File: src/rtl/wc_tile_sequencer.sv
// Command-driven operand loader and result drainer for the Winograd 5x5 core.
// Loads a resident 3x3 kernel and 5x5 tiles, starts the core, and streams 3x3 results out.
module wc_tile_sequencer #(
   parameter int DW         = 10,
   parameter int TILE_WORDS = 25,
   parameter int KERN_WORDS = 9,
   parameter int OUT_WORDS  = 9,
   parameter int TIMEOUT    = 1023
) (
   input  logic          clk,
   input  logic          rst,
   input  logic          in_valid,
   input  logic [DW-1:0] in_data,
   output logic          in_ready,
   output logic          core_we,
   output logic          core_sel,
   output logic [4:0]    core_addr,
   output logic [DW-1:0] core_wdata,
   output logic          core_start,
   input  logic          core_done,
   output logic [3:0]    core_raddr,
   input  logic [DW-1:0] core_rdata,
   output logic          out_valid,
   output logic [DW-1:0] out_data,
   input  logic          out_ready,
   output logic          kern_loaded,
   output logic          err_cmd,
   output logic          err_timeout
);
   localparam int              TW        = $clog2(TIMEOUT + 1);
   localparam logic [DW-1:0]   CMD_KERN  = DW'(1);
   localparam logic [DW-1:0]   CMD_TILE  = DW'(2);
   localparam logic [4:0]      KERN_LAST = 5'(KERN_WORDS - 1);
   localparam logic [4:0]      TILE_LAST = 5'(TILE_WORDS - 1);
   localparam logic [3:0]      OUT_LAST  = 4'(OUT_WORDS - 1);
   localparam logic [TW-1:0]   TIMER_MAX = TW'(TIMEOUT);

   typedef enum logic [2:0] {
      S_HDR, S_LOAD_K, S_LOAD_T, S_START, S_WAIT, S_DRAIN
   } state_t;

   state_t        state_q, state_d;
   logic [4:0]    cnt_q, cnt_d;
   logic [TW-1:0] timer_q, timer_d;
   logic [3:0]    rcnt_q, rcnt_d;
   logic          rd_wait_q, rd_wait_d;
   logic          in_ready_q, in_ready_d;
   logic          core_we_q, core_we_d;
   logic          core_sel_q, core_sel_d;
   logic [4:0]    core_addr_q, core_addr_d;
   logic [DW-1:0] core_wdata_q, core_wdata_d;
   logic          core_start_q, core_start_d;
   logic [3:0]    core_raddr_q, core_raddr_d;
   logic          out_valid_q, out_valid_d;
   logic [DW-1:0] out_data_q, out_data_d;
   logic          kern_loaded_q, kern_loaded_d;
   logic          err_cmd_q, err_cmd_d;
   logic          err_timeout_q, err_timeout_d;
   logic          accept;

   assign accept = in_valid && in_ready_q;

   always_comb begin
      state_d       = state_q;
      cnt_d         = cnt_q;
      timer_d       = timer_q;
      rcnt_d        = rcnt_q;
      rd_wait_d     = rd_wait_q;
      core_we_d     = 1'b0;
      core_sel_d    = core_sel_q;
      core_addr_d   = core_addr_q;
      core_wdata_d  = core_wdata_q;
      core_start_d  = 1'b0;
      core_raddr_d  = core_raddr_q;
      out_valid_d   = out_valid_q;
      out_data_d    = out_data_q;
      kern_loaded_d = kern_loaded_q;
      err_cmd_d     = err_cmd_q;
      err_timeout_d = err_timeout_q;

      case (state_q)
         S_HDR: begin
            if (accept) begin
               if (in_data == CMD_KERN) begin
                  state_d       = S_LOAD_K;
                  cnt_d         = 5'd0;
                  kern_loaded_d = 1'b0;
               end else if (in_data == CMD_TILE) begin
                  state_d = S_LOAD_T;
                  cnt_d   = 5'd0;
               end else begin
                  err_cmd_d = 1'b1;
               end
            end
         end
         S_LOAD_K, S_LOAD_T: begin
            if (accept) begin
               core_we_d    = 1'b1;
               core_sel_d   = (state_q == S_LOAD_K);
               core_addr_d  = cnt_q;
               core_wdata_d = in_data;
               cnt_d        = cnt_q + 5'd1;
               if (state_q == S_LOAD_K && cnt_q == KERN_LAST) begin
                  kern_loaded_d = 1'b1;
                  state_d       = S_HDR;
               end else if (state_q == S_LOAD_T && cnt_q == TILE_LAST) begin
                  state_d = S_START;
               end
            end
         end
         S_START: begin
            if (kern_loaded_q) begin
               core_start_d = 1'b1;
               timer_d      = '0;
               state_d      = S_WAIT;
            end else begin
               err_cmd_d = 1'b1;
               state_d   = S_HDR;
            end
         end
         S_WAIT: begin
            if (core_done) begin
               state_d      = S_DRAIN;
               rcnt_d       = 4'd0;
               core_raddr_d = 4'd0;
               rd_wait_d    = 1'b1;
            end else if (timer_q == TIMER_MAX) begin
               err_timeout_d = 1'b1;
               state_d       = S_HDR;
            end else begin
               timer_d = timer_q + TW'(1);
            end
         end
         S_DRAIN: begin
            // Address is advanced at capture so the next word's read latency
            // overlaps the current word's handshake.
            if (rd_wait_q) begin
               rd_wait_d = 1'b0;
            end else if (!out_valid_q) begin
               out_valid_d = 1'b1;
               out_data_d  = core_rdata;
               if (rcnt_q != OUT_LAST) core_raddr_d = rcnt_q + 4'd1;
            end else if (out_ready) begin
               out_valid_d = 1'b0;
               rcnt_d      = rcnt_q + 4'd1;
               if (rcnt_q == OUT_LAST) state_d = S_HDR;
            end
         end
         default: state_d = S_HDR;
      endcase

      in_ready_d = (state_d == S_HDR) || (state_d == S_LOAD_K) || (state_d == S_LOAD_T);
   end

   always_ff @(posedge clk or negedge rst) begin
      if (!rst) begin
         state_q       <= S_HDR;
         cnt_q         <= '0;
         timer_q       <= '0;
         rcnt_q        <= '0;
         rd_wait_q     <= 1'b0;
         in_ready_q    <= 1'b0;
         core_we_q     <= 1'b0;
         core_sel_q    <= 1'b0;
         core_addr_q   <= '0;
         core_wdata_q  <= '0;
         core_start_q  <= 1'b0;
         core_raddr_q  <= '0;
         out_valid_q   <= 1'b0;
         out_data_q    <= '0;
         kern_loaded_q <= 1'b0;
         err_cmd_q     <= 1'b0;
         err_timeout_q <= 1'b0;
      end else begin
         state_q       <= state_d;
         cnt_q         <= cnt_d;
         timer_q       <= timer_d;
         rcnt_q        <= rcnt_d;
         rd_wait_q     <= rd_wait_d;
         in_ready_q    <= in_ready_d;
         core_we_q     <= core_we_d;
         core_sel_q    <= core_sel_d;
         core_addr_q   <= core_addr_d;
         core_wdata_q  <= core_wdata_d;
         core_start_q  <= core_start_d;
         core_raddr_q  <= core_raddr_d;
         out_valid_q   <= out_valid_d;
         out_data_q    <= out_data_d;
         kern_loaded_q <= kern_loaded_d;
         err_cmd_q     <= err_cmd_d;
         err_timeout_q <= err_timeout_d;
      end
   end

   assign in_ready    = in_ready_q;
   assign core_we     = core_we_q;
   assign core_sel    = core_sel_q;
   assign core_addr   = core_addr_q;
   assign core_wdata  = core_wdata_q;
   assign core_start  = core_start_q;
   assign core_raddr  = core_raddr_q;
   assign out_valid   = out_valid_q;
   assign out_data    = out_data_q;
   assign kern_loaded = kern_loaded_q;
   assign err_cmd     = err_cmd_q;
   assign err_timeout = err_timeout_q;

endmodule

File: config.mk
export PLATFORM = asap7
export DESIGN_NAME = wc_tile_sequencer
export DESIGN_NICKNAME = d
export VERILOG_FILES = /design/src/rtl/wc_tile_sequencer.sv
export SDC_FILE = /design/constraint.sdc
export NUM_CORES = 1
export LEC_CHECK = 0
export ABC_AREA = 1
export BUFFER_PORTS_ARGS = -buffer_cell BUFx2_ASAP7_75t_R
export CORE_UTILIZATION = 57
export CORNER = BC
export CTS_CLUSTER_SIZE = 24
export DETAILED_ROUTE_END_ITERATION = 16
export GPL_TIMING_DRIVEN = 0
export MAX_ROUTING_LAYER = M5
export PLACE_DENSITY = 0.91
export RECOVER_POWER = 100
export SYNTH_ARGS = -nofsm -noshare
export SYNTH_HDL_FRONTEND = slang
export SYNTH_SLANG_ARGS = --single-unit
File: constraint.sdc
# times in ps, capacitances in fF
create_clock -name clk -period 280 [get_ports clk]
set_clock_uncertainty 15 [all_clocks]
set_input_delay 14 -clock clk [delete_from_list [all_inputs] [get_ports clk]]
set_output_delay 14 -clock clk [all_outputs]
set_load 1 [all_outputs]
## Word-level counts from Yosys, hierarchy flattened

Index checks and enable logic that the tools add are counted.

| storage, ports and cells | value |
|---|---|
| register bits after elaboration | 60 |
| bits of input ports | 25 |
| output and inout bits | 37 |
| word-level logic and storage cells | 127 |

| operators by class | value |
|---|---|
| add/subtract/negate cells | 3 |
| equality and inequality tests | 31 |
| muxes and demuxes | 50 |
| bitwise logic cells | 3 |
| reductions and logical operators | 23 |

Operators with widths:

| cell | number |
|---|---|
| $mux W3 | 13 |
| $ne A2 B2 Y1 const B | 16 |
| $mux W10 | 3 |
| $mux W4 | 7 |
| $mux W5 | 4 |
| $pmux W10 S2 | 1 |
| $reduce_and A5 Y1 | 4 |
| $pmux W4 S2 | 2 |
| $mux W1 | 15 |
| $pmux W3 S5 | 1 |
| $add A10 B1 Y10 const B | 1 |
| $eq A10 B1 Y1 const B | 1 |
| $eq A10 B10 Y1 const B | 1 |
| $eq A10 B2 Y1 const B | 1 |
| $pmux W5 S2 | 1 |
| $eq A3 B2 Y1 const B | 3 |
| $reduce_and A4 Y1 | 2 |
| $reduce_bool A2 Y1 | 4 |
| $eq A3 B1 Y1 const B | 2 |
| $eq A3 B3 Y1 const B | 2 |
| $logic_not A3 Y1 | 2 |
| $pmux W1 S2 | 3 |
| $reduce_and A2 Y1 | 3 |
| $reduce_and A3 Y1 | 2 |
| other kinds (11) | 16 |

## Logic depth before layout (Yosys ltp)

Gate-level depths: netlist of run 1.

| logic depth | value |
|---|---|
| word-level depth | 9 |
| mapped depth | 9 |
| mapped depth without buffers | 9 |

## Worst setup path after synthesis of run 1

OpenSTA, ideal clock, no wires.

| timing | value |
|---|---|
| path type | register to register |
| start point | register timer_q[0] |
| end point | register timer_q[7] |
| library setup time | 15.0 ps |
| arrival | 184.7 ps |
| data required time | 250.0 ps |
| setup slack | 65.3 ps |
| stages on the path, launching flop included | 10 |
| path buffers | 1 |
| clock period less this slack | 214.7 ps |
| cells stage by stage | DFFASRHQNx1 -> NOR2x2 -> NAND2x2 -> NOR2x2 -> NAND3x1 -> OAI21x1 -> AOI21x1 -> BUFx3 -> NAND2x1 -> NAND2x1 |

| between the ends | value |
|---|---|
| longest elaborated chain between the ends | 4 |
| elaborated cells between the ends (all ways) | 7 |
| classes of those cells | add/sub: 1; eq/ne: 2; mux: 3; reduce/logical: 1 |

Ends and longest elaborated chain:

| item | line | source |
|---|---|---|
| start, declared | 44 | `logic [TW-1:0] timer_q, timer_d;` |
| start signal, assigned | 177 | `timer_q <= timer_d;` |
| $add A10 B1 Y10 | 131 | `timer_d = timer_q + TW'(1);` |
| $mux W10 | 127 | `end else if (timer_q == TIMER_MAX) begin` |
| $mux W10 | 122 | `if (core_done) begin` |
| $pmux W10 S2 | 81 | `case (state_q)` |

Parallel ways exist; a longest one is shown, timed or not. The select of a mux whose other input is x is not followed.
A chain may end at the register's enable or synchronous reset.

## Final worst setup path of run 1

| timing | value |
|---|---|
| start point | register state_q[2] |
| end point | register core_addr_q[2], in the netlist core_addr[2] |

| between the ends | value |
|---|---|
| longest elaborated chain between the ends | 3 |
| elaborated cells between the ends (all ways) | 4 |
| classes of those cells | eq/ne: 2; reduce/logical: 2 |

Ends and longest elaborated chain:

| item | line | source |
|---|---|---|
| start, declared | 42 | `state_t state_q, state_d;` |
| start signal, assigned | 175 | `state_q <= state_d;` |
| $eq A3 B1 Y1 or $eq A3 B2 Y1 (tied branches) | 81 |  |
| $reduce_or A2 Y1 * | 81 |  |
| $reduce_and A2 Y1 (no source line) * | - |  |
| end signal, assigned | 183 | `core_addr_q <= core_addr_d;` |
| end, declared | 50 | `logic [4:0] core_addr_q, core_addr_d;` |

Mark *: on every way between the ends. The rest lies on a longest branch, timed or not.

==> results.md, run 1 <==
* CP endpoint kind: flip-flop
* DP Area at slightly below 60 µm²
* Power Dens Cells at 14100 nW/µm²
* Worst Setup Start Kind: flip-flop
* Peak Freq at 3.98 GHz
* Dpl hpwl at slightly below 700 µm
* Mapped Area at about 49 µm²
* DRC viols at 0
* Deepest clock path buffer count at 2
* # resized after CTS at 0
* Compound-Gate Fraction of Synth Area at around 17%
* CP max FO at 10
* Core Footprint at around 85 µm²
* Vias per cell at around 6.0
* Most common cell after layout, fill and taps aside: BUFx2
* Unrepaired setup endpoints after global routing: no
* Final std cells w/o fill at around 660
* IO buf count at 61
* Hold Crit Class: input pin to async pin
* Die H at around 11 µm
* Adder-cell share of the synthesized area at 0%
* Synth Flop Type: DFFASRHQNx1
* Final Power at 918 µW
* M4 routed WL at between 80 and 90 µm
* YS warnings at 1
* Final Worst Setup Slack at 28.9 ps
* CTS Buf Count at 9
* #FFs+latches synth at 60
* Max-capacitance violation count at 0
* Finished Cell Area at 65.3 µm²
* Synth Instances at 377
* XOR/XNOR Fraction of Synth Area at less than 1%
* Sequential-to-total area share from yosys stat at a little under half
* Violated checks: hold timing
* Kind of critical path: flip-flop to flip-flop
* Clk root buf: BUFx2
* Final nets at 611
* CTS tree: built
* Vias in the first global route at between 3000 and 4000
* Clock Latency Late Sink at 47 ps
* Combinational family with the most area after synthesis: simple AND/OR/NAND/NOR gates
* Total global routing overflow at 0
* Peak VDD IR at 4.47 mV
* Worst Path Required at about 300 ps
* Fin Hold WS at -5.64 ps
* Post-place setup slack at between 50 and 60 ps
* # Post-CTS Setup Buffers at 0
* Sink count of the clock tree at 60
* Tmin final at around 250 ps
* M2 Wirelength at between 300 and 400 µm
* Pin count of the biggest net entering global routing at slightly above 60
* Syn-to-layout area delta at 32.1%
* DR WL/cell at between 1.5 and 2 µm
* Final TNS setup at 0 ps
* Global-route wire length before repair at roughly 1.8 mm
* Register clock-pin slew on the reported worst setup and hold paths at 26 ps
* Die footprint at roughly 130 µm²
* Final setup viols at 0
* Final WL at ~1.1 mm
* Fraction of layout instances using a drive strength above 1 at 33.0%
* Cell Rows at 34
* DR vias at 3960
* Outcome: finished with violations
* Crit share post-route at roughly nine tenths
* Leakage at around 0.033 µW
* Slew Limit Fails at 0
* First-pass detailed-route iteration total at 4
* Initial core utilization at roughly three fifths
* Worst R2R Setup Slack at a little under 30 ps
* Highest routed layer: M5
* Ys async rst share at 100%
* FILL cells at 344
* Worst slew pin tran at between 200 and 250 ps
* Final Hold Fails at 5
* H-tree Lvls at 3
* Synth Area per Inst at between 0.1 and 0.15 µm²
* Synth unique cells at 25
* I/O pins at 62
* Antenna cells at 0
* CP Data Arrival Time at 269 ps
* Gpl congestion at approximately 0.56
* Routed wl M3 at ~600 µm
* 1st-iter DRT viols at between 100 and 150
* Fraction of the mapped netlist area in simple logic gates at 27.7%
* Routed Antenna Nets at 0
* Die W at around 11 µm
* Commonest non-fill, non-tap cells in the layout: BUFx2, INVx1, DFFASRHQNx1, TIEHIx1, NAND2x1
* Placed Cells at approximately 570
* Max-slew headroom at a little over a third
* GRT Util Overall at about 14%
[per-layer routing]
metal,track usage [%],vias up
M4,2.47,53
M3,25.4,251
M1,-,1525
M6,-,0
M5,4.13,0
M7,-,-
M2,21.2,2131
[registers in the layout (all words and copies together), names as in the netlist, 3 cells and up]
register and cells:
core_wdata 10, out_data 10, timer_q 10, cnt_q 5
core_addr 5, core_raddr 4, rcnt_q 4, state_q 3
[what timing repair did]
item / 4_1_cts / 5_1_grt
endpoints found under the hold margin: 89 / 1
hold buffers: 77 / 1
endpoints found under the setup margin: 0 / 0
[final timing paths]
path                             from            end  cells past startpoint
setup / recovery           state_q[2]   core_addr[2]                      8
hold / removal                    rst  core_wdata[2]                      2
setup reg to reg           state_q[2]   core_addr[2]                      8
hold reg to reg               err_cmd        err_cmd                      1
max in group asynchronous         rst     timer_q[4]                      2
min in group clk            core_done     state_q[2]                      6
[worst max-delay path, stage by stage (launching register included)]
cell and delay, ps:
DFFASRHQNx1 56, INVx1 30, NOR2x2 13, NAND2x1 21, NAND2x2 18, AND2x2 23, INVx2 12, BUFx2 26
AO21x1 18
[area by class of cell]
cell class	count	area (µm²)	share of cell area, %
sequential	60	22.7	34.8
multi-input combinational	229	22.2	34.0
timing repair buffer	139	10.1	15.5
inverter	76	3.35	5.14
tie	60	2.62	4.02
tap	68	1.98	3.04
clock buffer	11	1.01	1.54
buffer	11	0.802	1.23
clock inverter	5	0.423	0.647
[power by group]
group | switching (µW) | internal, µW
logic | 183 | 157
clock network | 129 | 85.9
registers | 41.6 | 322
total | 354 | 564
[synth_stat cells, types with 2 or more instances]
| cell | n | share of area [%] |
|---|---|---|
| AND2x2 | 5 | 0.88 |
| AND2x4 | 2 | 0.59 |
| AND3x1 | 28 | 5.0 |
| AO21x1 | 38 | 6.7 |
| AOI21x1 | 10 | 2.4 |
| BUFx2 | 8 | 1.2 |
| BUFx3 | 2 | 0.35 |
| DFFASRHQNx1 | 60 | 46 |
| INVx1 | 73 | 6.5 |
| INVx2 | 2 | 0.24 |
| NAND2x1 | 53 | 9.4 |
| NAND2x2 | 5 | 1.5 |
| NAND3x1 | 3 | 0.97 |
| NOR2x1 | 38 | 6.7 |
| NOR2x2 | 3 | 0.88 |
| NOR3x1 | 3 | 0.97 |
| OA21x2 | 10 | 2.1 |
| OAI21x1 | 24 | 5.7 |
| OR3x1 | 3 | 0.53 |
| XOR2x2 | 2 | 0.65 |
[cell families after synthesis]
group,after synthesis
compound gates,82
xor+xnor,2
buf+inv,87
flops,60
other cells,1
simple gates,145
[stage by stage]
stage               utilization, %  hold slack, ps
floorplan                        -           -17.9
global placement              69.0            14.5
detailed placement            69.0            14.5
CTS                           77.3           0.226
global route                  77.0            1.72
finish                        77.0           -5.64
No activity file was read; power rests on OpenSTA's default activity.
==> run 2: changes to the inputs <==
--- a/config.mk
+++ b/config.mk
@@ -7,13 +7,13 @@
 export LEC_CHECK = 0
 export ABC_AREA = 1
 export BUFFER_PORTS_ARGS = -buffer_cell BUFx2_ASAP7_75t_R
-export CORE_UTILIZATION = 57
+export CORE_UTILIZATION = 52
 export CORNER = BC
 export CTS_CLUSTER_SIZE = 24
 export DETAILED_ROUTE_END_ITERATION = 16
 export GPL_TIMING_DRIVEN = 0
 export MAX_ROUTING_LAYER = M5
-export PLACE_DENSITY = 0.91
+export PLACE_DENSITY = 0.88
 export RECOVER_POWER = 100
 export SYNTH_ARGS = -nofsm -noshare
 export SYNTH_HDL_FRONTEND = slang
==> constraint.sdc (replaced) <==
# times in ps, capacitances in fF
create_clock -name clk -period 210 [get_ports clk]
set_clock_uncertainty 15 [all_clocks]
set_input_delay 10.5 -clock clk [delete_from_list [all_inputs] [get_ports clk]]
set_output_delay 10.5 -clock clk [all_outputs]
set_load 1 [all_outputs]
==> results.md, run 2 (same netlist as run 1, synthesis figures left out) <==
* Outcome: finished clean
* Vias per cell at between 5 and 6
* Total global routing overflow at 0
* Worst Path Required at 227 ps
* Unrepaired setup endpoints after global routing: yes
* Leakage at between 0.03 and 0.04 µW
* Final std cells w/o fill at 685
* Cell Rows at 35
* Final TNS setup at 0 ps
* Worst Setup Start Kind: flip-flop
* Worst slew pin tran at around 200 ps
* GRT Util Overall at ~13%
* Reg2reg start: state_q[0]
* Gpl congestion at ~0.57
* Pin count of the biggest net entering global routing at just over 60
* Most used routing layer: M3
* Final WL at between 1 and 1.5 mm
* Reg-to-reg endpoint: core_wdata[8]
* Fraction of layout instances using a drive strength above 1 at 36.9%
* H-tree Lvls at 3
* Kind of critical path: flip-flop to flip-flop
* Clk root buf: BUFx2
* CP Data Arrival Time at between 200 and 250 ps
* Max-slew headroom at 37.5%
* Grt M4 use at 2.43%
* Max-capacitance violation count at 0
* Final Hold Fails at 0
* Routed Antenna Nets at 0
* Commonest non-fill, non-tap cells in the layout: BUFx2, INVx1, DFFASRHQNx1, TIEHIx1, NAND2x1
* M2 Use GR at roughly a fifth
* Most common cell after layout, fill and taps aside: BUFx2
* I/O pins at 62
* R2r worst-path depth at 8
* Die H at ~12 µm
* DP Area at ~59 µm²
* Deepest clock path buffer count at 2
* Die W at 11.8 µm
* Placed Cells at 567
* Register clock-pin slew on the reported worst setup and hold paths at about 22 ps
* Slew Limit Fails at 0
* Global-route wire length before repair at around 1.8 mm
* Fin Hold WS at between 2 and 3 ps
* Dpl hpwl at 654 µm
* Hold Crit Class: input pin to async pin
* Initial core utilization at a little over half
* Clock Latency Late Sink at around 45 ps
* Tmin final at 208 ps
* Peak Freq at 4.80 GHz
* Die footprint at roughly 140 µm²
* Syn-to-layout area delta at 38.5%
* IO buf count at just over 60
* Finished Cell Area at a little under 70 µm²
* M3 track demand over resource at between 20% and 30%
* FILL cells at roughly 360
* M2 Wirelength at approximately 350 µm
* Power Dens Cells at between 15000 and 20000 nW/µm²
* CTS Buf Count at 9
* Routed wl M3 at between 500 and 600 µm
* DR vias at 4047
* Sink count of the clock tree at 60
* CP max FO at 10
* M4 routed WL at about 110 µm
* Final setup viols at 0
* Core Footprint at about 90 µm²
* Vias in the first global route at ~3900
* Worst R2R Setup Slack at between 1.5 and 2 ps
* Final nets at about 640
* First-pass detailed-route iteration total at 4
* Peak VDD IR at around 5 mV
* DRC viols at 0
* Antenna cells at 0
* Crit share post-route at 99.2%
* DR WL/cell at around 1.6 µm
* 1st-iter DRT viols at 60
* CP endpoint kind: flip-flop
* CTS tree: built
## run 2: how the worst max path moves through the flow
stage               start       endpoint  cells after the start
2_1_floorplan  state_q[2]   core_addr[1]                      8
3_5_place_dp   state_q[2]       cnt_q[2]                      8
4_1_cts        state_q[1]   core_addr[1]                      8
6_report       state_q[0]  core_wdata[8]                      8
3_3_place_gp   state_q[2]  core_wdata[7]                      8
5_1_grt        timer_q[0]     timer_q[2]                      9
## run 2: power breakdown
part	internal, µW	leakage, µW	switching [µW]
Clock	144	0.00105	150
Sequential	429	0.00661	53.3
Combinational	240	0.0296	255
Total	813	0.0373	458
## run 2: per-stage QoR
| stage | power (µW) | util (%) | setup slack (ps) |
|---|---|---|---|
| 6_report | 1270 | 74.6 | 1.65 |
| 5_1_grt | 1310 | 74.6 | -2.40 |
| 4_1_cts | 1250 | 73.3 | 0.550 |
| 3_5_place_dp | 908 | 63.9 | -15.7 |
| 3_3_place_gp | 900 | 63.9 | -14.5 |
| 2_1_floorplan | 805 | - | -1.47 |
## run 2: cell type report
cell class	instances	area, µm²	area share [%]
Buffer	11	1.18	1.72
Clock buffer	13	1.36	1.98
Clock inverter	1	0.0729	0.106
Inverter	76	3.43	5.00
Multi-Input combinational cell	230	22.8	33.2
Sequential cell	60	22.7	33.2
Tap cell	70	2.04	2.98
Tie cell	60	2.62	3.83
Timing Repair Buffer	164	12.3	17.9
## run 2: worst max-delay path: stages (launching register included)
cell and delay (ps):
DFFASRHQNx1 50, BUFx3 20, BUFx3 14, NAND2x2 15, NAND2x2 13, AND2x4 18, INVx2 11, BUFx6f 18
AO21x1 16
## run 2: layer usage
metal / up-vias / part of all wire (%)
M1: 1575 / -
M2: 2147 / 32
M3: 281 / 54
M4: 44 / 10
M5: 0 / 3.8
M6: 0 / 0
M7: - / 0
## run 2: timing repair
action | 4_1_cts | 5_1_grt
gates resized for setup | 5 | 7
hold buffers | 83 | 1
setup endpoints to repair | 34 | 37
hold endpoints to repair | 90 | 3
pin swaps | 5 | 7
cloned | 0 | 1
setup buffers | 10 | 9
==> run 3: changes to the inputs <==
==> constraint.sdc (replaced) <==
# times in ps, capacitances in fF
create_clock -name clk -period 190 [get_ports clk]
set_clock_uncertainty 15 [all_clocks]
set_input_delay 9.5 -clock clk [delete_from_list [all_inputs] [get_ports clk]]
set_output_delay 9.5 -clock clk [all_outputs]
set_load 1 [all_outputs]
==> results.md, run 3 (same netlist as run 1, synthesis figures left out) <==
* Outcome: finished with violations
* Violated checks: setup timing
* Worst R2R Setup Slack at -20 ps
* Final nets at 654
* Finished Cell Area at slightly above 70 µm²
* Critical path's largest stage delay at a little under 50 ps
* DP Area at 59.2 µm²
* Worst slew pin tran at about 200 ps
* Syn-to-layout area delta at 46.5%
* Final TNS setup at -398 ps
* Register clock-pin slew on the reported worst setup and hold paths at roughly 27 ps
* Kind of critical path: flip-flop to flip-flop
* DR vias at about 4400
* Leakage at 0.0429 µW
* Die W at roughly 12 µm
* CP endpoint kind: flip-flop
* H-tree Lvls at 3
* Vias in the first global route at slightly above 4000
* Final Hold Fails at 0
* DR WL/cell at 1.95 µm
* CTS tree: built
* Peak VDD IR at between 7 and 8 mV
* Peak Freq at ~4.8 GHz
* Clk root buf: BUFx2
* Worst Path Required at approximately 220 ps
* Setup crit end: timer_q[5]
* Most common cell after layout, fill and taps aside: BUFx2
* CP Data Arrival Time at roughly 240 ps
* CP startpoint: state_q[0]
* Tmin final at ~210 ps
* Clock Latency Late Sink at roughly 45 ps
* CP max FO at 5
* Routed Antenna Nets at 0
* Post-place setup slack at -39.3 ps
* Reg-to-reg endpoint: timer_q[5]
* R2r worst-path depth at 8
* Power Dens Cells at around 21000 nW/µm²
* Sink count of the clock tree at 60
* Final Worst Setup Slack at -20.0 ps
* GRT Util Overall at between 10% and 20%
* Reg2reg start: state_q[0]
* Pin count of the biggest net entering global routing at just over 60
* I/O pins at 62
* Total global routing overflow at 0
* Global-route wire length before repair at around 2.0 mm
* IO buf count at just over 60
* Dpl hpwl at 661 µm
* Die H at 11.8 µm
* Max-capacitance violation count at 0
* Commonest non-fill, non-tap cells in the layout: BUFx2, INVx1, DFFASRHQNx1, TIEHIx1, NAND2x1
* Max-slew headroom at about two fifths
* Core Footprint at slightly above 90 µm²
* Slew Limit Fails at 0
* Initial core utilization at approximately 54%
* CTS Buf Count at 9
* Multi-input logic area at between 20 and 25 µm²
* Sequential cell area at 22.7 µm²
* Hold Crit Class: input pin to flip-flop
* First-pass detailed-route iteration total at 4
* 1st-iter DRT viols at 77
* Slowest-stage cell, CP: DFFASRHQNx1
* Vias per cell at between 6 and 7
* Die footprint at approximately 140 µm²
* FILL cells at a little over 300
* Final WL at approximately 1.4 mm
* Worst Setup Start Kind: flip-flop
* Unrepaired setup endpoints after global routing: yes
* Crit share post-route at 111%
* Deepest clock path buffer count at 2
* Antenna cells at 0
* Gpl congestion at 0.570
* DRC viols at 0
* Crit path cell chain: BUFx2, BUFx6f, OR4x1, INVx1, AOI21x1, BUFx3, OAI21x1, NAND2x1
* Final setup viols at 38
* Fraction of layout instances using a drive strength above 1 at 41.2%
* Cell Rows at 35
run 3: cell count changes in the layout (fill, tap and decap cells not counted), sizes merged:
cell,delta
NAND2,-1
BUF,+20
run 3: layer usage:
metal	track usage (%)	routed length, µm
M7	-	0
M6	-	0
M5	3.93	64
M4	2.40	148
M3	27.3	775
M2	22.0	387
run 3: how the worst min path moves through the flow:
stage,slack [ps],from,end,cells past startpoint
CTS,1,in_valid,core_we,6
floorplan,-22,rst,cnt_q[0],0
global route,5,in_data[4],core_wdata[4],6
finish,5,in_data[4],core_wdata[4],6
global placement,10,core_rdata[8],out_data[8],2
detailed placement,10,core_rdata[5],out_data[5],2
run 3: power by group:
group	switching [µW]	internal [µW]	total, µW
sequential	61.5	474	535
clock	182	222	404
combinational	309	284	593
total	552	979	1530
run 3: cell type report:
type / count / area share (%)
buffer: 11 / 2.11
clock buffer: 15 / 2.39
clock inverter: 1 / 0.141
inverter: 76 / 4.83
multi-input combinational: 229 / 32.7
sequential: 60 / 31.4
tap: 70 / 2.82
tie: 60 / 3.62
timing repair buffer: 182 / 20.0
run 3: per-stage QoR:
step | power [µW] | hold slack (ps) | utilization (%) | cells
final | 1530 | 5.43 | 78.9 | 704
after global placement | 995 | 10.0 | 64.4 | 567
after CTS | 1470 | 1.45 | 76.8 | 691
after global routing | 1570 | 4.86 | 78.9 | 704
after detailed placement | 1010 | 9.74 | 64.4 | 567
after floorplan | 891 | -22.4 | - | 436
run 3: critical path, delay by kind of cell (launching register included):
kind	cells	cell delay (ps)
AO/OA/AOI/OAI	2	25
flip-flops	1	48
AND/OR/NAND/NOR	2	41
buffers and inverters	4	75
run 3: what timing repair did:
| action | 4_1_cts | 5_1_grt |
|---|---|---|
| gates cloned | 4 | 1 |
| pin swaps | 16 | 26 |
| resized for setup | 36 | 18 |
| endpoints found under the setup margin | 57 | 49 |
| hold buffers | 79 | 1 |
| setup buffers | 25 | 12 |
| endpoints found under the hold margin | 94 | 1 |
